**src/rtl/stopwatch_counter.sv**
```systemverilog
// stopwatch_counter
//   Timing core of the stopwatch. It divides the system clock down to a
//   TICK_HZ tick and counts elapsed ticks in a 12-bit binary register. The
//   register saturates at MAX_COUNT. The count feeds a binary-to-BCD converter.
//
// Ports
//   clk         in   1   system clock, rising edge
//   rst         in   1   asynchronous reset, active-high
//   start_stop  in   1   one-cycle pulse: toggles between running and halted
//   clear       in   1   one-cycle pulse: return to zero, halted
//   bin         out 12   elapsed count, binary, 0..MAX_COUNT
//   running     out  1   high while the counter is in RUN
//   full        out  1   high while the count is saturated (FULL)
//   tick        out  1   high in the cycle whose closing edge commits an increment
module stopwatch_counter #(
  parameter int CLK_FREQ_HZ = 100_000_000,
  parameter int TICK_HZ     = 10,
  parameter int MAX_COUNT   = 999
) (
  input  logic        clk,
  input  logic        rst,
  input  logic        start_stop,
  input  logic        clear,
  output logic [11:0] bin,
  output logic        running,
  output logic        full,
  output logic        tick
);

  localparam int DIV = CLK_FREQ_HZ / TICK_HZ;
  localparam int PW  = (DIV < 2) ? 1 : $clog2(DIV);

  if (DIV < 2) begin : g_div_check
    $error("stopwatch_counter: CLK_FREQ_HZ/TICK_HZ must be at least 2");
  end
  if (MAX_COUNT > 4095 || MAX_COUNT < 1) begin : g_max_check
    $error("stopwatch_counter: MAX_COUNT must be in 1..4095");
  end

  typedef enum logic [1:0] {
    IDLE = 2'd0,
    RUN  = 2'd1,
    HOLD = 2'd2,
    FULL = 2'd3
  } state_t;

  state_t        state, state_n;
  logic [PW-1:0] presc, presc_n;
  logic [11:0]   bin_n;
  logic          inc;

  // The increment fires on the last prescaler phase of a RUN cycle.
  assign inc     = (state == RUN) && (presc == PW'(DIV - 1));
  assign tick    = inc;
  assign running = (state == RUN);
  assign full    = (state == FULL);

  always_ff @(posedge clk or posedge rst) begin
    if (rst) begin
      state <= IDLE;
      presc <= '0;
      bin   <= '0;
    end else begin
      state <= state_n;
      presc <= presc_n;
      bin   <= bin_n;
    end
  end

  always_comb begin
    state_n = state;
    presc_n = presc;
    bin_n   = bin;
    unique case (state)
      IDLE: begin
        presc_n = '0;
        if (start_stop) state_n = RUN;
      end
      RUN: begin
        if (inc) begin
          presc_n = '0;
          bin_n   = bin + 12'd1;
        end else begin
          presc_n = presc + PW'(1);
        end
        // Reaching saturation outranks a simultaneous stop request; a stop
        // coincident with an ordinary increment still commits that increment.
        if (inc && (bin + 12'd1 == 12'(MAX_COUNT))) state_n = FULL;
        else if (start_stop)                        state_n = HOLD;
      end
      HOLD: begin
        // presc is left untouched so a resume continues the sub-tick phase.
        if (start_stop) state_n = RUN;
      end
      FULL: begin
        presc_n = '0;
      end
      default: begin
        state_n = IDLE;
        presc_n = '0;
        bin_n   = '0;
      end
    endcase
    if (clear) begin
      state_n = IDLE;
      presc_n = '0;
      bin_n   = '0;
    end
  end

endmodule

```
**config.mk**
```make
export PLATFORM = asap7
export DESIGN_NAME = stopwatch_counter
export DESIGN_NICKNAME = d
export VERILOG_FILES = /design/src/rtl/stopwatch_counter.sv
export SDC_FILE = /design/constraint.sdc
export NUM_CORES = 1
export LEC_CHECK = 0
export BUFFER_PORTS_ARGS = -buffer_cell BUFx4_ASAP7_75t_R
export CAP_MARGIN = 20
export CORE_MARGIN = 0.5
export CORE_UTILIZATION = 50
export CORNER = WC
export DETAILED_ROUTE_END_ITERATION = 6
export GPL_ROUTABILITY_DRIVEN = 0
export GPL_TIMING_DRIVEN = 0
export MAX_ROUTING_LAYER = M5
export PLACE_DENSITY_LB_ADDON = 0.3
export SLEW_MARGIN = 0
export SYNTH_ARGS = -nofsm -noshare
export SYNTH_HDL_FRONTEND = slang
export SYNTH_SLANG_ARGS = --single-unit
```
**constraint.sdc**
```tcl
# times in ps, capacitances in fF
create_clock -name clk -period 692 [get_ports clk]
set_clock_uncertainty 10 [all_clocks]
set_input_delay 69.2 -clock clk [delete_from_list [all_inputs] [get_ports clk]]
set_output_delay 69.2 -clock clk [all_outputs]
set_load 2 [all_outputs]
```
# Yosys cells after proc, flatten, opt, wreduce, memory -nomap -nowiden
# Cells that the tools add are included.
[totals]
regBits = 38
word_cells = 34
[classes]
muxes = 11
n_eq_ne = 7
n_addsub = 2
reduce_logical = 11
[ops]
columns = ["operator", "count"]
rows = [
  ["24-bit 2-to-1 mux", 2],
  ["24-bit one-hot mux with 2 select lines", 1],
  ["12-bit 2-to-1 mux", 3],
  ["24-bit by 1-bit adder with 24-bit output (second input constant)", 1],
  ["24-bit equality test (second input constant)", 1],
  ["12-bit by 1-bit adder with 12-bit output (second input constant)", 1],
  ["12-bit by 10-bit equality test with 1-bit output (second input constant)", 1],
  ["2-bit 2-to-1 mux", 4],
  ["3-bit nonzero test", 2],
  ["2-bit equality test (second input constant)", 2],
  ["4-bit by 3-bit != test with 1-bit output (second input constant)", 1],
  ["2-bit one-hot mux with 2 select lines", 1],
  ["2-bit nonzero test", 2],
  ["2-bit OR reduction", 2],
  ["3-bit by 1-bit != test with 1-bit output (second input constant)", 1],
  ["3-bit AND reduction", 1],
  ["2-bit by 1-bit equality test with 1-bit output (second input constant)", 1],
  ["1-bit logical AND", 2],
  ["2-bit logical NOT", 1],
  ["2-bit AND reduction", 1],
]

# Depth between registers and ports, before layout
# Gate-level depths: netlist (run 1).
[depth]
ltp_word = 6
ltp_mapped = 9
depth_no_buf = 6

# Worst setup path after synthesis (run 1)
# Ideal clock, no wire load.
[synth_path]
kind = "register to register"
start = "register presc[4]"
end = "register presc[6]"
path_stages_with_launch = 10
slack_ps = 137.8
t_arrival_ps = 533.6
setup_time_ps = 10.6
synth_period_minus_slack_ps = 554.2
cell_sequence = "DFFASRHQNx1 OR4x1 OR4x1 BUFx6f OR4x1 OR2x2 AO21x2 BUFx6f OA211x2 BUFx6f"
[synth_via]
elab_chain_cells = 5
[synth_rtl]
columns = ["element", "line_no", "text"]
rows = [
  ["start: declaration", "48", "logic [PW-1:0] presc, presc_n;"],
  ["start signal: assignment", "65", "presc <= presc_n;"],
  ["branches (longest 2 deep; another with 24-bit by 1-bit adder with 24-bit output)", "n/a", ""],
  ["24-bit 2-to-1 mux *", "80", "if (inc) begin"],
  ["24-bit one-hot mux with 2 select lines *", "74", "unique case (state)"],
  ["24-bit 2-to-1 mux *", "104", "if (clear) begin"],
]
# Mark *: on every way between the ends.
# A chain may end at the register's enable or synchronous reset.

# Final worst setup path (run 1)
[layout_path]
start = "register presc[4]"
end = "register bin[4]"
[layout_via]
elab_chain_cells = 4
[layout_rtl]
columns = ["element", "line_no", "text"]
rows = [
  ["24-bit equality test", "53", "assign inc = (state == RUN) && (presc == PW'(DIV - 1));"],
  ["1-bit logical AND", "53", ""],
  ["2-bit nonzero test (no source line)", "n/a", ""],
  ["2-bit AND reduction (no source line)", "n/a", ""],
  ["end signal: assignment", "66", "bin <= bin_n;"],
  ["end: declaration", "24", "output logic [11:0] bin,"],
]
# No other way between the ends.

==> results of run 1 <==
-- cells by family after synthesis --
logic type,Yosys count
AOI/OAI and AO/OA,30
DFF,38
buffers and inverters,38
xor gates and xnor gates,11
other,1
and+or+nand+nor,97
-- worst reg2reg max path, stage delays in order, from the launching register on --
cell and delay, ps:
DFFASRHQNx1 122, OR4x1 65, OR4x1 64, BUFx6f 36, OR4x1 78, OR5x1 94, OAI21x1 22, OA211x2 41
BUFx2 26
-- sequential cells by signal (all words and copies together) (netlist names) --
name,count
state,2
bin,12
presc,24
-- final timing paths --
kind | slack (ps) | endpoint | startpoint
worst min-delay path | 15 | bin[9] | rst
min in group clk | 22 | state[1] | clear
max in group asynchronous | 557 | presc[0] | rst
worst min register to register | 85 | bin[9] | bin[9]
worst max register to register | 106 | bin[4] | presc[4]
worst max-delay path | 106 | bin[4] | presc[4]
-- cell usage after synthesis (all sizes together), types with 2 or more instances --
master	n
OR5	7
OR4	10
AND3	25
AND5	3
OR3	16
AOI21	2
NOR2	7
AO21	8
AND2	16
AO31	3
INV	28
OR2	5
XOR2	5
NAND2	6
XNOR2	6
DFFASRHQN	38
OA211	4
BUF	10
OAI21	11
-- area by class of cell --
cell class / instances / area (sq um)
tie: 38 / 1.66
inverter: 28 / 1.24
timing repair buffer: 20 / 2.17
buffer: 10 / 0.948
sequential: 38 / 14.4
tap: 58 / 1.69
fill: 319 / 23.9
multi-input combinational: 138 / 14.5
clock buffer: 8 / 0.816
-- per-layer routing --
metal | routed length, um | vias to the layer above
M7 | 0 | -
M3 | 284 | 82
M1 | - | 828
M6 | 0 | 0
M4 | 34 | 16
M5 | 13 | 0
M2 | 196 | 1221
-- power by group --
part	switching, mW	internal, mW
clock network	0.0159	0.0154
registers	0.000314	0.0279
logic	0.00493	0.00251
total	0.0212	0.0458
==> results.ini, run 1 <==
[timing]
final.min_clock_period_ps=586
setup_viol=0
rsz_0062_raised_after_global_routing=no
setup_total_negative_slack_ps=0
finalHoldWorstSlack_ps=15.2
max_freq_mhz=1710
slew_headroom=0.577
setup_ws_ps=106
final-hold-violation-count=0
worst_pin_slew_ps=135
final-max-slew-violation-count=0
layout_worst_path_cycle_share=0.846

[route]
route.detailed.wl_per_inst_um=1.56
drt-vias-per-instance=6.35
first_iter_violations=20
route.antenna.remaining_nets=0
post-route-drc-count=0
drt_pass1_iterations=4
total_number_of_vias=2147
drt_wl_total_um=528

[die]
core_footprint_sq_um=61.3
die_x_um=8.89
std_cell_rows=29
pin_count=19
initial_utilization=0.507
die-area_sq_um=79.0
die_y_um=8.89

[clock_tree]
worstSkewPairLatency_ps=78
cts.hold.buffers_added=1
cts_sinks=38
cts_inserted_buffers=5
worst_setup_hold_path_clk_slew_ps=53
postCtsSetupBuffers=0
clock_tree_buffer_depth=2
cts-resized-gates=0
cts_tree=built
cts_htree_levels=2
root_buffer=BUFx2

[global_routing]
grt_pass1_wl_um=870
grt_overflow=0
global_route.usage.m4=0.0207
globalRoutem3Util=0.194
globalRoutem2Util=0.191
busiest_layer=M3
track_usage=0.116
first_global_vias=1958
grt_max_degree=21

[synthesis]
synthesis.area_per_instance_sq_um=0.145
synthFlopType=DFFASRHQNx1
synthesis.area_sq_um=31.1
share_of_the_yosys_chip_area_belonging_to_registers=0.463
synth.distinct_cells=26
synth_xor_area_frac=0.0567
post_synth_and_or_nand_nor_area_fraction=0.290
synthArstFlopShare=1.00
synth-seq-cells=38
yosys.area_share.adder=0
synthesis.instances=215
synth_top_area_cell=DFFASRHQNx1
synth_warnings=1
netlist_top_cells_area=DFFASRHQNx1, AND3x1, AND2x2, OR3x1, OAI21x1
yosysTopAreaCellShare=0.463
compound_gate_fraction_of_synth_area=0.119
combinational_family_with_the_most_area_after_synthesis=simple AND/OR/NAND/NOR gates

[setup_path]
worst_path_dominant_cell_family=simple AND/OR/NAND/NOR gates
arrival_ps=627
critPathRequiredTime_ps=733
kind_of_start_point_of_the_critical_path=register
cp.buffers_inverters=2
critical_path.cell_chain=OR4x1 > OR4x1 > BUFx6f > OR4x1 > OR5x1 > OAI21x1 > OA211x2 > BUFx2
reg2regPathDepth=8
timing.critical_path.to_type=register
cp_max_fo=10
worst_path_largest_cell_delay_ps=122
critPathKind=reg2reg
worst_path_most_repeated_cell=OR4x1
critical-path-slowest-cell=DFFASRHQNx1
total_number_of_cells_along_the_worst_setup_path=8

[power_and_ir_drop]
p_total_mw=0.0674
max-vdd-ir-drop_mv=0.795
total_leakage_power_nw=434
cellPowerDensity_mw_per_mm2=1800

[placed_design]
io_buffer_count=18
postPlaceCellArea_sq_um=36.5
dp_worst_setup_slack_ps=111
dp.cells=329
post-dp-hpwl_um=400

[job]
max_cap_violations=0

[cells_and_area]
most-common-layout-cells=DFFASRHQNx1, TIEHIx1, INVx1
final_core_utilization=0.610
nets=283
stdcell_count=338
area_delta_synth_final_pct=20.3
num_antenna_cells=0
layout.cell_area.non_filler_sq_um=37.4
share_of_layout_cells_above_drive_strength_1=0.286

[worst_hold_path]
holdCritPathClass=in2async

[status]
run_status=complete, no violations

(Power assumes the default switching activity.)
==> run 2: changes to the inputs <==
--- a/config.mk
+++ b/config.mk
@@ -5,6 +5,7 @@
 export SDC_FILE = /design/constraint.sdc
 export NUM_CORES = 1
 export LEC_CHECK = 0
+export ABC_AREA = 1
 export BUFFER_PORTS_ARGS = -buffer_cell BUFx4_ASAP7_75t_R
 export CAP_MARGIN = 20
 export CORE_MARGIN = 0.5
==> constraint.sdc (replaced) <==
# times in ps, capacitances in fF
create_clock -name clk -period 510 [get_ports clk]
set_clock_uncertainty 10 [all_clocks]
set_input_delay 51 -clock clk [delete_from_list [all_inputs] [get_ports clk]]
set_output_delay 51 -clock clk [all_outputs]
set_load 2 [all_outputs]
==> run 2 against run 1 <==
  * Synthesized cell count up 37%
  * First-iteration DRC count up 140%
  * Register-to-register slack worse by 63 ps
  * Global-route usage down 0.17 points
  * Power up 55%
  * Highest routed layer unchanged
==> results.ini, run 2 <==
[global_routing]
grt_max_degree=21  ; unchanged
grt_pass1_wl_um=1110  ; +27%
track_usage=0.114  ; -0.00170
grt_overflow=0  ; unchanged
first_global_vias=2448  ; +25%

[placed_design]
io_buffer_count=17  ; -1
postPlaceCellArea_sq_um=45.4  ; +24%
post-dp-hpwl_um=509  ; +27%

[clock_tree]
cts_sinks=38  ; unchanged
clock_tree_buffer_depth=2  ; unchanged
root_buffer=BUFx2
worst_setup_hold_path_clk_slew_ps=49  ; -4 ps
cts_htree_levels=2  ; unchanged
cts_tree=built
cts_inserted_buffers=5  ; unchanged
worstSkewPairLatency_ps=78  ; about the same

[setup_path]
timing.critical_path.to_type=output port
reg2regPathDepth=8  ; unchanged
setup.reg_to_reg.worst_slack_ps=43  ; -63 ps
arrival_ps=430  ; -197 ps
cp_max_fo=3  ; -7
kind_of_start_point_of_the_critical_path=register
reg2reg_to=presc[18]
critical_path.reg2reg.startpoint=state[0]
critPathKind=reg2out
crit_start=presc[19]
critPathRequiredTime_ps=449  ; -284 ps

[power_and_ir_drop]
p_total_mw=0.104  ; +55%
cellPowerDensity_mw_per_mm2=2220  ; +23%
total_leakage_power_nw=541  ; +25%
max-vdd-ir-drop_mv=1.03  ; +29%

[die]
std_cell_rows=32  ; +10%
die-area_sq_um=98.6  ; +25%
die_x_um=9.93  ; +12%
core_footprint_sq_um=76.5  ; +25%
die_y_um=9.93  ; +12%
pin_count=19  ; unchanged
initial_utilization=0.521  ; +0.0141

[route]
route.detailed.wl_per_inst_um=1.51  ; -3.4%
post-route-drc-count=0  ; unchanged
wl_m4_um=37  ; +8.8%
route.antenna.remaining_nets=0  ; unchanged
drt_wl_total_um=655  ; +24%
drt-vias-per-instance=5.99  ; -5.7%
first_iter_violations=47  ; +140%
wirelength_m2_um=260  ; +33%
highest-signal-layer=M5
route.m3.wl_um=347  ; +22%
total_number_of_vias=2600  ; +21%
drt_pass1_iterations=2  ; -2

[worst_hold_path]
holdCritPathClass=in2reg
hold_wc_startpoint=start_stop
hold-path-cell-count=4
hold_path_end=state[0]

[status]
run_status=complete, no violations

[timing]
max_freq_mhz=2040
setup_total_negative_slack_ps=0  ; unchanged
final.min_clock_period_ps=491
setup_viol=0  ; unchanged
final-hold-violation-count=0  ; unchanged
layout_worst_path_cycle_share=0.963
final-max-slew-violation-count=0  ; unchanged
finalHoldWorstSlack_ps=11.4  ; -3.78 ps
slew_headroom=0.568  ; -0.00909
worst_pin_slew_ps=138  ; +2.91 ps
rsz_0062_raised_after_global_routing=no

[synthesis]
synth.distinct_cells=38  ; +46%
synth_warnings=1  ; unchanged
most_frequent_cell_after_synthesis=INVx1
synth_top_area_cell=DFFASRHQNx1
synth-seq-cells=38  ; unchanged
synthArstFlopShare=1.00  ; unchanged
synthesis.area_sq_um=39.9  ; +28%
synthesis.area_per_instance_sq_um=0.135  ; -6.5%
share_of_the_yosys_chip_area_belonging_to_registers=0.361  ; -0.102
yosys-top-cells-count=INVx1, DFFASRHQNx1, NOR2x1
synthFlopType=DFFASRHQNx1
synthesis.instances=295  ; +37%
netlist_top_cells_area=DFFASRHQNx1, NOR2x1, NAND2x1, INVx1, AND3x1
yosysTopAreaCellShare=0.361  ; -0.102

[cells_and_area]
max_ffs_per_register=24  ; unchanged
nets=375  ; +33%
multi_input_combinational_cell_area_sq_um=22.0  ; +52%
share_of_layout_cells_above_drive_strength_1=0.297  ; +0.0116
num_antenna_cells=0  ; unchanged
filler_cell_count=446  ; +40%
regMostFlops=presc
area_delta_synth_final_pct=17.7
biggestRegsByFlops=presc: 24 flops, bin: 12 flops, state: 2 flops
most-common-layout-cells=INVx1, DFFASRHQNx1, TIEHIx1
seqCellArea_sq_um=14.4  ; unchanged
layout.cell_area.non_filler_sq_um=47.0  ; +26%
final_common_cell=INVx1

[job]
max_cap_violations=0  ; unchanged

## run 2: area by class of cell
class,instances,area share
Buffer,8,0.0192
Clock buffer,6,0.0115
Inverter,52,0.0537
Multi-Input combinational cell,196,0.469
Sequential cell,38,0.307
Tap cell,64,0.0397
Tie cell,38,0.0354
Timing Repair Buffer,32,0.0643
## run 2: metal layers
| layer | vias up | global-route usage |
|---|---|---|
| M7 | - | - |
| M6 | 0 | - |
| M5 | 0 | 0.0181 |
| M4 | 11 | 0.0186 |
| M3 | 76 | 0.188 |
| M2 | 1458 | 0.199 |
| M1 | 1055 | - |
## run 2: repair_timing
action / 4_1_cts / 5_1_grt
endpoints found under the setup margin: 1 / 1
hold endpoints to repair: 21 / 0
hold buffers: 4 / 0
gates resized for setup: 0 / 1
setup buffers: 2 / 8
## run 2: power breakdown
| part | switching, mW | internal (mW) | total [mW] |
|---|---|---|---|
| registers | 0.00180 | 0.0405 | 0.0423 |
| clock network | 0.0209 | 0.0130 | 0.0339 |
| logic | 0.0188 | 0.00871 | 0.0280 |
## run 2: how the worst max path moves through the flow
stage,endpoint,cells past startpoint
finish,tick,6
global placement,state[1],9
floorplan,bin[2],8
global route,tick,6
detailed placement,state[1],9
CTS,tick,6
## run 2: metrics by stage
stage	utilization	setup slack (ps)	cells
CTS	0.606	2.58	426
finish	0.614	19.0	434
global route	0.614	0.126	434
floorplan	-	70.2	332
detailed placement	0.593	45.4	414
global placement	0.590	49.7	413
## run 2: logic make-up (layout without fill, tap and decap cells)
group | count (synthesis) | count (layout) | share of synthesized area
flip-flops | 38 | 38 | 0.361
AO/OA/AOI/OAI | 46 | 46 | 0.133
AND/OR/NAND/NOR | 138 | 138 | 0.370
XOR/XNOR | 12 | 12 | 0.0497
other | 1 | 38 | 0.00110
buffers and inverters | 60 | 98 | 0.0852
## run 2: critical path: stages, from the launching register on
cell and delay, ps:
DFFASRHQNx1 115, INVx1 42, AND3x1 54, NAND3x1 23, INVx1 17, AND5x1 59
BUFx4 41
